## src/rtl/md_issue_ctrl.sv

```systemverilog
// Initiator side of the XALU Start/Busy/HI/LO handshake for md-class ops.
// Launches ops, stalls the pipeline on conflicts, returns mfhi/mflo data, and runs a watchdog.
module md_issue_ctrl #(
   parameter int TIMEOUT = 16,
   parameter int OPW     = 4
) (
   input  logic           Clock,
   input  logic           Reset,
   input  logic           ReqValid,
   input  logic [OPW-1:0] ReqOp,
   input  logic [31:0]    ReqA,
   input  logic [31:0]    ReqB,
   output logic           Stall,
   output logic           RdValid,
   output logic [31:0]    RdData,
   output logic           Err,
   output logic [1:0]     Start,
   output logic [2:0]     XALUOp,
   output logic [31:0]    RD1,
   output logic [31:0]    RD2,
   input  logic           Busy,
   input  logic [31:0]    HI,
   input  logic [31:0]    LO
);

   typedef enum logic [1:0] {
      S_IDLE   = 2'd0,
      S_LAUNCH = 2'd1,
      S_WAIT   = 2'd2
   } state_t;

   localparam int CW = $clog2(TIMEOUT + 1);
   localparam logic [CW-1:0]  CNT_MAX = CW'(TIMEOUT);
   localparam logic [OPW-1:0] OP_MTHI = OPW'(4);
   localparam logic [OPW-1:0] OP_MTLO = OPW'(5);
   localparam logic [OPW-1:0] OP_MFHI = OPW'(6);
   localparam logic [OPW-1:0] OP_MFLO = OPW'(7);

   state_t        state_q, state_n;
   logic [1:0]    start_q, start_n;
   logic [2:0]    xop_q, xop_n;
   logic [31:0]   rd1_q, rd1_n;
   logic [31:0]   rd2_q, rd2_n;
   logic          rdv_q, rdv_n;
   logic [31:0]   rdd_q, rdd_n;
   logic          md_q, md_n;
   logic [CW-1:0] cnt_q, cnt_n;
   logic          err_q, err_n;

   logic is_md, is_mt, is_mf, is_nop, accept;

   assign is_md  = (ReqOp < OP_MTHI);
   assign is_mt  = (ReqOp == OP_MTHI) || (ReqOp == OP_MTLO);
   assign is_mf  = (ReqOp == OP_MFHI) || (ReqOp == OP_MFLO);
   assign is_nop = !(is_md || is_mt || is_mf);

   // Nothing can be accepted while reset is held, so the stall is masked then too.
   assign Stall  = !Reset && ReqValid && !is_nop && ((state_q != S_IDLE) || Busy);
   assign accept = ReqValid && !Stall && !is_nop;

   always_comb begin
      state_n = state_q;
      start_n = start_q;
      xop_n   = xop_q;
      rd1_n   = rd1_q;
      rd2_n   = rd2_q;
      rdv_n   = 1'b0;
      rdd_n   = rdd_q;
      md_n    = md_q;
      cnt_n   = cnt_q;
      err_n   = err_q;
      case (state_q)
         S_IDLE: begin
            if (accept && (is_md || is_mt)) begin
               start_n = is_md ? 2'd1 : 2'd2;
               xop_n   = ReqOp[2:0];
               rd1_n   = ReqA;
               rd2_n   = ReqB;
               md_n    = is_md;
               state_n = S_LAUNCH;
            end else if (accept && is_mf) begin
               rdv_n = 1'b1;
               rdd_n = ReqOp[0] ? LO : HI;
            end else if (Busy) begin
               state_n = S_WAIT;
            end
         end
         S_LAUNCH: begin
            start_n = 2'd0;
            rd1_n   = 32'd0;
            rd2_n   = 32'd0;
            state_n = md_q ? S_WAIT : S_IDLE;
         end
         S_WAIT: begin
            if (Busy) begin
               // Saturate so a hung unit cannot wrap the counter back below the limit.
               cnt_n = (cnt_q == CNT_MAX) ? cnt_q : cnt_q + 1'b1;
               if (cnt_n == CNT_MAX) begin
                  err_n = 1'b1;
               end
            end else begin
               cnt_n   = '0;
               state_n = S_IDLE;
            end
         end
         default: begin
            state_n = S_IDLE;
         end
      endcase
   end

   always_ff @(posedge Clock) begin
      if (Reset) begin
         state_q <= S_IDLE;
         start_q <= 2'd0;
         xop_q   <= 3'd0;
         rd1_q   <= 32'd0;
         rd2_q   <= 32'd0;
         rdv_q   <= 1'b0;
         rdd_q   <= 32'd0;
         md_q    <= 1'b0;
         cnt_q   <= '0;
         err_q   <= 1'b0;
      end else begin
         state_q <= state_n;
         start_q <= start_n;
         xop_q   <= xop_n;
         rd1_q   <= rd1_n;
         rd2_q   <= rd2_n;
         rdv_q   <= rdv_n;
         rdd_q   <= rdd_n;
         md_q    <= md_n;
         cnt_q   <= cnt_n;
         err_q   <= err_n;
      end
   end

   assign Start   = start_q;
   assign XALUOp  = xop_q;
   assign RD1     = rd1_q;
   assign RD2     = rd2_q;
   assign RdValid = rdv_q;
   assign RdData  = rdd_q;
   assign Err     = err_q;

endmodule

```

## config.mk

```make
export PLATFORM = ihp-sg13g2
export DESIGN_NAME = md_issue_ctrl
export DESIGN_NICKNAME = d
export VERILOG_FILES = /design/src/rtl/md_issue_ctrl.sv
export SDC_FILE = /design/constraint.sdc
export NUM_CORES = 1
export LEC_CHECK = 0
export BUFFER_PORTS_ARGS = -buffer_cell sg13g2_buf_2
export CAP_MARGIN = 5
export CORE_MARGIN = 25
export CORE_UTILIZATION = 34
export CTS_CLUSTER_DIAMETER = 80
export DETAILED_ROUTE_END_ITERATION = 7
export PLACE_DENSITY_LB_ADDON = 0.25
export SETUP_SLACK_MARGIN = 0.3
export SYNTH_ARGS = -nofsm -noshare
export SYNTH_HDL_FRONTEND = slang
export SYNTH_SLANG_ARGS = --single-unit
export TNS_END_PERCENT = 20
```

## constraint.sdc

```tcl
create_clock -name Clock -period 1.1 [get_ports Clock]
set_clock_uncertainty 0.1 [all_clocks]
set_input_delay 0.11 -clock Clock [delete_from_list [all_inputs] [get_ports Clock]]
set_output_delay 0.11 -clock Clock [all_outputs]
set_load 0.02 [all_outputs]
```

# Word-level counts from Yosys, hierarchy flattened
# Index checks and enable logic that the tools add are counted.
totals:
  register_bits: 111
  inputBits: 136
  out_inout_bits: 104
  wordCells: 66
classes:
  n_addsub: 1
  order_cmp: 1
  eq_ne: 12
  n_mux: 17
  bitwise_logic: 2
  reduce_logical: 23
op_table:
  columns: ["op", "n"]
  rows:
  - ["$pmux W32 S2", 2]
  - ["$mux W32", 3]
  - ["$eq A4 B3 Y1 const B", 4]
  - ["$mux W2", 7]
  - ["$eq A5 B5 Y1 const B", 2]
  - ["$mux W5", 2]
  - ["$reduce_and A3 Y1", 3]
  - ["$logic_and A1 B1 Y1", 7]
  - ["$ne A3 B3 Y1 const B", 2]
  - ["$pmux W2 S3", 1]
  - ["$add A5 B1 Y5 const B", 1]
  - ["$logic_or A1 B1 Y1", 5]
  - ["$lt A4 B3 Y1 const B", 1]
  - ["$ne A2 B2 Y1 const B", 2]
  - ["$pmux W2 S2", 1]
  - ["$reduce_and A2 Y1", 2]
  - ["$reduce_bool A2 Y1", 2]
  - ["$reduce_or A3 Y1", 1]
  - ["$eq A2 B1 Y1 const B", 1]
  - ["$eq A2 B2 Y1 const B", 1]
  - ["$logic_not A1 Y1", 2]
  - ["$logic_not A2 Y1", 1]
  - ["$not A1 Y1", 2]
  - ["$mux W1", 1]

# Depth between registers and ports, before layout
# Gate-level depths: netlist of the first run.
logic_depth:
  ltp_word: 13
  ltp_mapped: 7
  ltp_nobuf: 4

# Worst setup path before layout of the first run
# No wires, ideal clock.
synth_path:
  path_type: "register to register"
  startpoint: "register state_q[1]"
  endpoint: "register start_q[0], in the netlist Start[0]"
  setup_ns: 0.117
  arrival_time_ns: 0.792
  required_ns: 0.883
  setup_slack_ns: 0.091
  stages_incl_launch_ff: 8
  n_path_buf: 3
  synth_period_minus_slack_ns: 1.009
  cell_sequence: "dfrbpq_1 -> buf_4 -> nor2_2 -> nand4_1 -> buf_4 -> buf_8 -> nor4_2 -> a21o_1"
synth_between:
  elab_chain_cells: 9
  word_cells_on_any_way: 13
  cone_classes: "eq/ne (2); mux (1); reduce/logical (10)"
synth_rtl:
  columns: ["item", "line", "rtl"]
  rows:
  - ["start, declared", "39", "state_t state_q, state_n;"]
  - ["start signal, assigned", "125", "state_q <= state_n;"]
  - ["$reduce_bool A2 Y1", "58", "assign Stall = !Reset && ReqValid && !is_nop && ((state_q != S_IDLE) || Busy);"]
  - ["$logic_or A1 B1 Y1", "58", null]
  - ["$logic_and A1 B1 Y1", "58", null]
  - ["$logic_not A1 Y1", "59", "assign accept = ReqValid && !Stall && !is_nop;"]
  - ["$logic_and A1 B1 Y1 (2 in a row)", "59", null]
  - ["$logic_and A1 B1 Y1", "74", "if (accept && (is_md || is_mt)) begin"]
  - ["$ne A2 B2 Y1 (no line)", null, null]
  - ["$reduce_and A2 Y1 (no line)", null, null]
  - ["end signal, assigned", "126", "start_q <= start_n;"]
  - ["end, declared", "40", "logic [1:0] start_q, start_n;"]
# Parallel ways exist; a longest one is shown, timed or not.
# A chain may end at the register's enable or synchronous reset.

# Final worst setup path of the first run
layout_path:
  startpoint: "register state_q[0]"
  endpoint: "register rd1_q[0], in the netlist RD1[0]"
layout_between:
  elab_chain_cells: 9
  word_cells_on_any_way: 13
  cone_classes: "eq/ne (2); mux (1); reduce/logical (10)"
layout_rtl:
  columns: ["item", "line", "rtl"]
  rows:
  - ["$reduce_bool A2 Y1", "58", null]
  - ["$logic_or A1 B1 Y1", "58", null]
  - ["$logic_and A1 B1 Y1", "58", null]
  - ["$logic_not A1 Y1", "59", null]
  - ["$logic_and A1 B1 Y1 (2 in a row)", "59", null]
  - ["$logic_and A1 B1 Y1", "74", null]
  - ["$ne A2 B2 Y1 (no line)", null, null]
  - ["$reduce_and A2 Y1 (no line)", null, null]
  - ["end signal, assigned", "128", "rd1_q <= rd1_n;"]
  - ["end, declared", "42", "logic [31:0] rd1_q, rd1_n;"]
# Parallel ways exist; a longest one is shown, timed or not.

==> summary.md, run 1 <==
| Metric | Value |
|---|---|
| Post-route ant nets | `0` |
| CP cell instances | `nor2_2, nand4_1, buf_4, buf_8, buf_8, nor3_2, a21o_1` |
| Clock Path Buffers | `2` |
| Nets | `between 1000 and 1500` |
| Post-route clock period utilization | `0.984` |
| Placed inst area | `between 10000 and 15000 um^2` |
| Biggest area consumer among synthesized cells | `dfrbpq_1` |
| Setup_tns | `0 ps` |
| Area share of the largest cell type after synthesis | `0.528` |
| Initial antenna violation count | `0` |
| RSZ-0062 raised after global routing | `true` |
| Post-route Metal2 wirelength | `around 15000 um` |
| Site row count | `45` |
| Crit-path slowest cell | `dfrbpq_2` |
| CP bufs+invs | `3` |
| Wirelength per Cell | `between 20 and 30 um` |
| Pre-CTS WS | `-119 ps` |
| Power per cell area | `around 580 nW/um^2` |
| H-tree depth | `4` |
| Reg-to-reg startpoint | `state_q[0]$_SDFFE_PP0P_` |
| Kind of critical path | `reg -> reg` |
| Final worst setup slack | `~17 ps` |
| CP arrival | `1160 ps` |
| WHS | `about 28 ps` |
| GP Congestion | `0.590` |
| Die height | `~220 um` |
| Hold Startpoint | `LO[0]` |
| Final instance area | `17800 um^2` |
| Achievable Freq | `slightly above 900 MHz` |
| CP Capture Type | `register` |
| Xor and xnor area share after synthesis | `0` |
| Routed WL | `29000 um` |
| Final Hold Viols | `0` |
| Vias | `roughly 5200` |
| Die W | `224 um` |
| DRT Pass-1 Iters | `6` |
| Synth Flop Type | `dfrbpq_1` |
| Tapcell Cnt | `0` |
| Synth cell count leaders | `dfrbpq_1, nor2_1, a21o_1, inv_1, nor3_2` |
| I/O pins | `240` |
| Hold endpoint | `RdData[0]$_SDFFE_PP0P_` |
| Fraction of layout cells with a size suffix above 1 | `0.426` |
| Number of max-cap violations | `0` |
| Port bufs | `between 200 and 250` |
| DP HPWL | `approximately 21000 um` |
| Area grow syn2layout | `72.5%` |
| DR WL Metal3 | `approximately 13000 um` |
| Diodes inserted | `0` |
| Worst-Margin Slew | `about 260 ps` |
| Most area-consuming cells after synthesis | `dfrbpq_1, nor3_2, a21o_1` |
| Hold path cells | `4` |
| Slew Viols, Final | `0` |
| VDD IR-drop max | `between 0.009 and 0.01 V` |
| Worst skew pair latency | `around 300 ps` |
| Core footprint | `between 20000 and 30000 um^2` |
| Data required, critical path | `between 1000 and 1500 ps` |
| Fill count | `1446` |
| Pwr Total | `just over 10 mW` |
| Outcome | `finished, violations left` |
| Root Buffer | `buf_8` |
| Routed wl Metal4 | `between 300 and 400 um` |
| #FFs+latches synth | `~110` |
| Fin cells | `approximately 1100` |
| Failing checks | `max-fanout violations` |
| Post-layout min period | `approximately 1100 ps` |
| Final setup vio count | `0` |
| Clk sinks | `roughly 110` |
| Syn avg cell area | `between 15 and 20 um^2` |
| Initial core utilization | `0.350` |
| Number of global-route vias before repair | `~5800` |
| Largest fanout on the critical path | `8` |
| Grt total ovfl | `0` |
| Post-synthesis simple-gate area fraction | `0.221` |
| Register area | `5520 um^2` |
| Vias per inst | `approximately 4.9` |
| Die area | `50200 um^2` |
| Largest family of logic cells by synthesized area | `simple AND/OR/NAND/NOR gates` |
| Fin util | `0.603` |
| CP dominant cell by count | `buf_8` |
| Synth cell types | `30` |
| CP startpoint kind | `register` |
| DRC Markers | `0` |
| Most common cell in the netlist | `dfrbpq_1` |
| Total number of yosys warnings | `1` |
| R2R cell count | `7` |
| Hold Crit Class | `in -> reg` |
| Leak | `between 900 and 1000 nW` |
| Uppermost layer routed | `Metal4` |
| Largest net degree at the start of global routing | `17` |
| Seq/Total Area, Yosys | `0.528` |
| Area of the multi-input gates | `4050 um^2` |
| Reg2reg setup slack | `roughly 17 ps` |
| Worst-path clk slew | `~30 ps` |
| CTS Buf Count | `17` |
| Placed insts | `930` |
| CP max stage delay | `190 ps` |
| CP top delay family | `buffers and inverters` |
| First-pass GRT wire length | `around 41000 um` |
| CTS tree | `done` |
| Max_slew headroom | `0.897` |
| Synthesized area | `roughly 10000 um^2` |
| Mapped Cells | `approximately 550` |
| Initial drt markers | `between 150 and 200` |
| Max-fanout violation count | `1` |
| GR Util All Layers | `0.0724` |
| Mux cell area share after synthesis | `0.0599` |
| Reg2reg end | `RD1[0]$_SDFFE_PP0P_` |
| Post-synthesis compound-gate area fraction | `0.0951` |
-- what timing repair did --
| item | 4_1_cts | 5_1_grt |
|---|---|---|
| resized for setup | 34 | 174 |
| setup buffers | 4 | 2 |
| pin swaps | 2 | 8 |
| hold buffers | 109 | 2 |
| endpoints found under the setup margin | 213 | 215 |
| hold endpoints to repair | 88 | 1 |
-- state kept, by name, indices dropped and copies added, names as in the netlist --
signal,cells
md_q,1
state_q,2
RdData,32
XALUOp,3
cnt_q,5
Err,1
Start,2
RD1,32
RdValid,1
RD2,32
-- cell type report --
class,count,area share
Sequential cell,111,0.311
Clock inverter,1,0.000306
Inverter,66,0.0203
Clock buffer,17,0.0422
Timing Repair Buffer,437,0.353
Tie cell,111,0.0453
Multi-Input combinational cell,322,0.228
-- kinds of logic after synthesis --
| group | count (synthesis) |
|---|---|
| AOI/OAI and AO/OA | 80 |
| buffers and inverters | 111 |
| DFF | 111 |
| muxes | 34 |
| other | 1 |
| and+or+nand+nor | 208 |
-- where the power goes --
group          switching [mW]  internal [mW]
clock                    1.13           2.18
sequential             0.0641           5.65
combinational           0.535          0.818
-- how the worst max path moves through the flow --
stage                                 start                 endpoint  slack, ps  cells after the start
floorplan           state_q[1]$_SDFFE_PP0P_    Start[0]$_SDFFE_PP0P_         90                      7
global route        state_q[0]$_SDFFE_PP0P_      RD1[0]$_SDFFE_PP0P_        -50                      7
finish              state_q[0]$_SDFFE_PP0P_      RD1[0]$_SDFFE_PP0P_         20                      7
CTS                 state_q[0]$_SDFFE_PP0P_  RdData[30]$_SDFFE_PP0P_         20                      7
detailed placement                 ReqValid      RD1[0]$_SDFFE_PP0P_       -120                      7
global placement                      Reset     RD1[18]$_SDFFE_PP0P_       -120                      7
-- metal layers --
layer,track usage,vias to the layer above
Metal5,0,-
Metal1,-,2820
Metal3,0.127,38
Metal2,0.164,2324
Metal4,0.00137,0
-- cell usage in the layout (no fill, tap or decap), drive strengths merged, types with 2 or more instances in the layout --
master and count:
nor3 103, nor2 73, a21o 69, tiehi 111, nand3b 3, a22oi 2, inv 67, dfrbpq 111
mux2 34, o21ai 3, buf 343, dlygate4sd3 111, a21oi 6, nor4 2, nand2b 7, nand2 4
nand4 3, nor2b 8
-- worst register-to-register path: cells and delay by family (launching register included) --
| family | cells | stage delay (ps) |
|---|---|---|
| AOI/OAI and AO/OA | 1 | 110 |
| buffers and inverters | 3 | 320 |
| DFF | 1 | 190 |
| and+or+nand+nor | 3 | 250 |
Note: power is estimated with default switching activity, not from simulation.
==> inputs of run 2 (changes only) <==
CORE_ASPECT_RATIO = 0.5   (was not set)
CORE_MARGIN = 18   (was 25)
==> summary.md, run 2 (synthesized netlist as in run 1, its figures left out) <==
| Metric | Value |
|---|---|
| Routed wl Metal4 | `380 um` |
| Largest net degree at the start of global routing | `17` |
| Initial antenna violation count | `0` |
| Core footprint | `between 20000 and 30000 um^2` |
| Max_slew headroom | `0.895` |
| Port bufs | `239` |
| Final setup vio count | `26` |
| Post-route Metal2 wirelength | `between 15000 and 20000 um` |
| Site row count | `32` |
| Slew Viols, Final | `0` |
| Max-fanout violation count | `1` |
| GR Util All Layers | `0.0782` |
| RSZ-0062 raised after global routing | `true` |
| CP startpoint kind | `register` |
| Data required, critical path | `~1200 ps` |
| Fraction of layout cells with a size suffix above 1 | `0.421` |
| Hold Startpoint | `LO[7]` |
| Nets | `1209` |
| Leak | `about 940 nW` |
| Area grow syn2layout | `70.1%` |
| Initial core utilization | `0.347` |
| Post-layout min period | `around 1100 ps` |
| CTS tree | `done` |
| Hold path cells | `4` |
| Diodes inserted | `0` |
| CP dominant cell by count | `buf_2` |
| Worst-Margin Slew | `between 200 and 300 ps` |
| Achievable Freq | `a little under 900 MHz` |
| Commonest non-fill, non-tap cell in the layout | `buf_2` |
| CP top delay family | `buffers and inverters` |
| Die area | `~45000 um^2` |
| Hold Crit Class | `in -> reg` |
| Kind of critical path | `reg -> reg` |
| Routed WL | `26800 um` |
| CTS Buf Count | `17` |
| Clk sinks | `between 100 and 150` |
| Worst skew pair latency | `290 ps` |
| CP max stage delay | `190 ps` |
| Die W | `282 um` |
| Wirelength per Cell | `between 20 and 25 um` |
| CP bufs+invs | `4` |
| DR WL Metal3 | `slightly above 8000 um` |
| Reg2reg end | `RD1[31]$_SDFFE_PP0P_` |
| Most frequent cells in the layout | `buf_2, tiehi, dlygate4sd3_1` |
| Number of global-route vias before repair | `5400` |
| Number of max-cap violations | `0` |
| CP Capture Type | `register` |
| Reg2reg setup slack | `-50 ps` |
| Failing checks | `max-fanout violations, negative setup slack` |
| Post-route ant nets | `0` |
| Final worst setup slack | `-49.9 ps` |
| DRC Markers | `0` |
| Root Buffer | `buf_8` |
| I/O pins | `240` |
| Crit-path slowest cell | `dfrbpq_2` |
| Final Hold Viols | `0` |
| H-tree depth | `4` |
| Hold endpoint | `RdData[7]$_SDFFE_PP0P_` |
| R2R cell count | `7` |
| CP cell instances | `buf_1, or2_1, o21ai_1, buf_4, buf_2, buf_2, a21o_1` |
| Initial drt markers | `~270` |
| Vias | `5210` |
| Placed inst area | `13600 um^2` |
| Clock Path Buffers | `2` |
| Grt total ovfl | `0` |
| Setup_tns | `-492 ps` |
| Tapcell Cnt | `0` |
| GP Congestion | `0.534` |
| DRT Pass-1 Iters | `4` |
| WHS | `between 10 and 15 ps` |
| Vias per inst | `roughly 4.9` |
| DP HPWL | `19600 um` |
| Pre-CTS WS | `-92.4 ps` |
| VDD IR-drop max | `about 0.011 V` |
| CP arrival | `approximately 1200 ps` |
| Final instance area | `about 18000 um^2` |
| Worst-path clk slew | `30 ps` |
| Worst Setup SP | `state_q[0]$_SDFFE_PP0P_` |
| Outcome | `finished, violations left` |
| Power per cell area | `590 nW/um^2` |
| Reg-to-reg startpoint | `state_q[0]$_SDFFE_PP0P_` |
| Post-route clock period utilization | `1.05` |
| Largest fanout on the critical path | `8` |
| Die height | `~160 um` |
| First-pass GRT wire length | `around 40000 um` |
| Pwr Total | `slightly above 10 mW` |
-- run 2: changes by cell type in the layout (fill, tap and decap cells not counted), moves of 13 or more --
cell,previous run,this run
nor3_1,17,34
nor3_2,86,69
buf_2,183,197
buf_8,93,80
dfrbpq_1,64,51
dfrbpq_2,47,60
-- run 2: metal layers --
layer | GRT usage | part of all wire
Metal2 | 0.240 | 0.68
Metal3 | 0.0894 | 0.31
Metal4 | 0.00116 | 0.014
Metal5 | 0 | 0
-- run 2: timing repair --
item	in CTS	in global routing
setup endpoints to repair	212	214
endpoints found under the hold margin	86	1
hold buffers	107	1
setup buffers	8	5
resized for setup	134	36
pin swaps	3	8
-- run 2: final cells by class --
class	count	area, um^2
Inverter	66	361
Multi-Input combinational cell	322	3920
Sequential cell	111	5550
Fill cell	1509	12200
Clock inverter	1	5.44
Clock buffer	17	749
Timing Repair Buffer	444	6140
Tie cell	111	806
-- run 2: worst max-delay path by stage --
stage / cells past startpoint / slack (ps) / endpoint
detailed placement: 7 / -90 / RD1[20]$_SDFFE_PP0P_
floorplan: 7 / 90 / Start[0]$_SDFFE_PP0P_
CTS: 7 / -40 / RD2[9]$_SDFFE_PP0P_
finish: 7 / -50 / RD1[31]$_SDFFE_PP0P_
global route: 7 / -120 / RD1[31]$_SDFFE_PP0P_
global placement: 8 / -40 / RD2[29]$_SDFFE_PP0P_
-- run 2: stage by stage --
stage,instances,util
2_1_floorplan,655,-
3_3_place_gp,933,0.456
3_5_place_dp,933,0.456
4_1_cts,1066,0.581
5_1_grt,1072,0.590
6_report,1072,0.590
-- run 2: worst min-delay path: stages --
cell and delay [ps]:
buf_2 60, mux2_1 120, nor2_2 50, nor3_1 40
-- run 2: power breakdown --
group          switching (mW)  internal, mW
registers              0.0625          5.66
clock network            1.15          2.18
logic                   0.516         0.769
==> inputs of run 3 (changes only) <==
==> constraint.sdc (replaced) <==
create_clock -name Clock -period 1.1 [get_ports Clock]
set_clock_uncertainty 0.1 [all_clocks]
set_input_delay 0 -clock Clock [delete_from_list [all_inputs] [get_ports Clock]]
set_output_delay 0 -clock Clock [all_outputs]
set_load 0.02 [all_outputs]
==> summary.md, run 3 (synthesized netlist as in run 1, its figures left out) <==
| Metric | Value |
|---|---|
| Commonest non-fill, non-tap cell in the layout | `buf_2` |
| Largest net degree at the start of global routing | `17` |
| Tapcell Cnt | `0` |
| Die W | `282 um` |
| Wirelength per Cell | `~25 um` |
| Worst skew pair latency | `roughly 290 ps` |
| Achievable Freq | `between 900 and 1000 MHz` |
| Area grow syn2layout | `64.4%` |
| Initial core utilization | `0.347` |
| Most frequent cells in the layout | `buf_2, dlygate4sd3_1, tiehi` |
| DRC Markers | `0` |
| Nets | `around 1200` |
| GP Congestion | `0.531` |
| Site row count | `32` |
| Die height | `between 150 and 200 um` |
| Leak | `951 nW` |
| Max_slew headroom | `0.903` |
| Fin util | `0.570` |
| Outcome | `finished, violations left` |
| DRT Pass-1 Iters | `4` |
| Placed inst area | `~13000 um^2` |
| H-tree depth | `4` |
| Worst-Margin Slew | `between 200 and 250 ps` |
| Hold Crit Class | `in -> reg` |
| Max-fanout violation count | `1` |
| Port bufs | `roughly 240` |
| Vias per inst | `between 4 and 5` |
| Root Buffer | `buf_8` |
| Routed WL | `26800 um` |
| GR Util All Layers | `0.0765` |
| CP arrival | `between 1000 and 1500 ps` |
| Die area | `44900 um^2` |
| Grt total ovfl | `0` |
| Failing checks | `max-fanout violations, negative setup slack` |
| Final Hold Viols | `0` |
| Kind of critical path | `reg -> reg` |
| Initial drt markers | `201` |
| Clk sinks | `about 110` |
| Initial antenna violation count | `0` |
| Sequential share of power | `0.554` |
| Power per cell area | `approximately 610 nW/um^2` |
| Core footprint | `about 30000 um^2` |
| Sw power | `1.71 mW` |
| Pre-CTS WS | `-106 ps` |
| Clock power frac | `0.325` |
| CTS tree | `done` |
| Data required, critical path | `1170 ps` |
| First-pass GRT wire length | `40000 um` |
| DR WL Metal3 | `8510 um` |
| Final instance area | `16900 um^2` |
| Internal power | `around 8.5 mW` |
| Setup_tns | `-6.06 ps` |
| Number of global-route vias before repair | `around 5500` |
| Vias | `between 5000 and 6000` |
| Final setup vio count | `3` |
| Worst-path clk slew | `30 ps` |
| Post-route Metal2 wirelength | `roughly 17000 um` |
| Diodes inserted | `0` |
| DP HPWL | `a little under 20000 um` |
| CP startpoint kind | `register` |
| VDD IR-drop max | `between 0.009 and 0.01 V` |
| Number of max-cap violations | `0` |
| Post-route clock period utilization | `1.00` |
| Logic gate share of total power | `0.121` |
| RSZ-0062 raised after global routing | `true` |
| I/O pins | `240` |
| Post-route ant nets | `0` |
| Uppermost layer routed | `Metal4` |
| Routed wl Metal4 | `834 um` |
| Fraction of layout cells with a size suffix above 1 | `0.358` |
| Switching part of the total | `0.167` |
| Post-layout min period | `1100 ps` |
| CTS Buf Count | `17` |
| Clock Path Buffers | `2` |
| Slew Viols, Final | `0` |
| Final worst setup slack | `-3.87 ps` |
| CP Capture Type | `register` |
| Largest fanout on the critical path | `5` |
run 3: path summary, 6_finish.rpt:
kind / startpoint / to / slack [ps] / cells after the start
worst min register to register: Err$_SDFFE_PP0P_ / Err$_SDFFE_PP0P_ / 200 / 2
worst max register to register: state_q[1]$_SDFFE_PP0P_ / RD1[12]$_SDFFE_PP0P_ / -4 / 8
worst min-delay path: Reset / state_q[0]$_SDFFE_PP0P_ / 7 / 3
worst max-delay path: state_q[1]$_SDFFE_PP0P_ / RD1[12]$_SDFFE_PP0P_ / -4 / 8
run 3: metal layers:
metal / global-route usage / vias to the layer above
Metal5: 0 / -
Metal4: 0.00647 / 0
Metal3: 0.0931 / 75
Metal2: 0.223 / 2345
Metal1: - / 2858
run 3: layout make-up:
cell class / count / area, um^2
Clock buffer: 17 / 749
Fill cell: 1546 / 12800
Timing Repair Buffer: 458 / 5600
Clock inverter: 1 / 5.44
Inverter: 66 / 361
Multi-Input combinational cell: 322 / 3980
Sequential cell: 111 / 5440
Tie cell: 111 / 806
run 3: worst max-delay path, cell delays in order (launching register included):
cell	delay [ps]
dfrbpq_2	190
nor2_2	60
nand4_1	80
buf_2	120
buf_8	90
buf_16	80
buf_8	70
nor3_2	100
a21o_1	90
run 3: timing repair:
action                                  CTS  global route
hold buffers                            135             0
gates cloned                              0             0
endpoints found under the setup margin  111           111
setup buffers                             7             3
hold endpoints to repair                106             0
pin swaps                                 1             5
resized for setup                        20            46
run 3: through the flow:
stage / total power [mW] / std cells / hold slack, ps
global placement: 6.57 / 922 / 124
finish: 10.3 / 1086 / 7.02
global route: 10.6 / 1086 / 17.1
floorplan: 6.22 / 655 / 8.06
detailed placement: 6.58 / 923 / 131
CTS: 10.3 / 1083 / 4.04
run 3: power groups by stage:
stage	Combinational (mW)	Sequential (mW)	Clock [mW]
2_1_floorplan	0.435	5.79	0
3_3_place_gp	0.837	5.73	0
3_5_place_dp	0.845	5.73	0
4_1_cts	1.17	5.68	3.44
5_1_grt	1.34	5.69	3.57
6_report	1.24	5.68	3.33
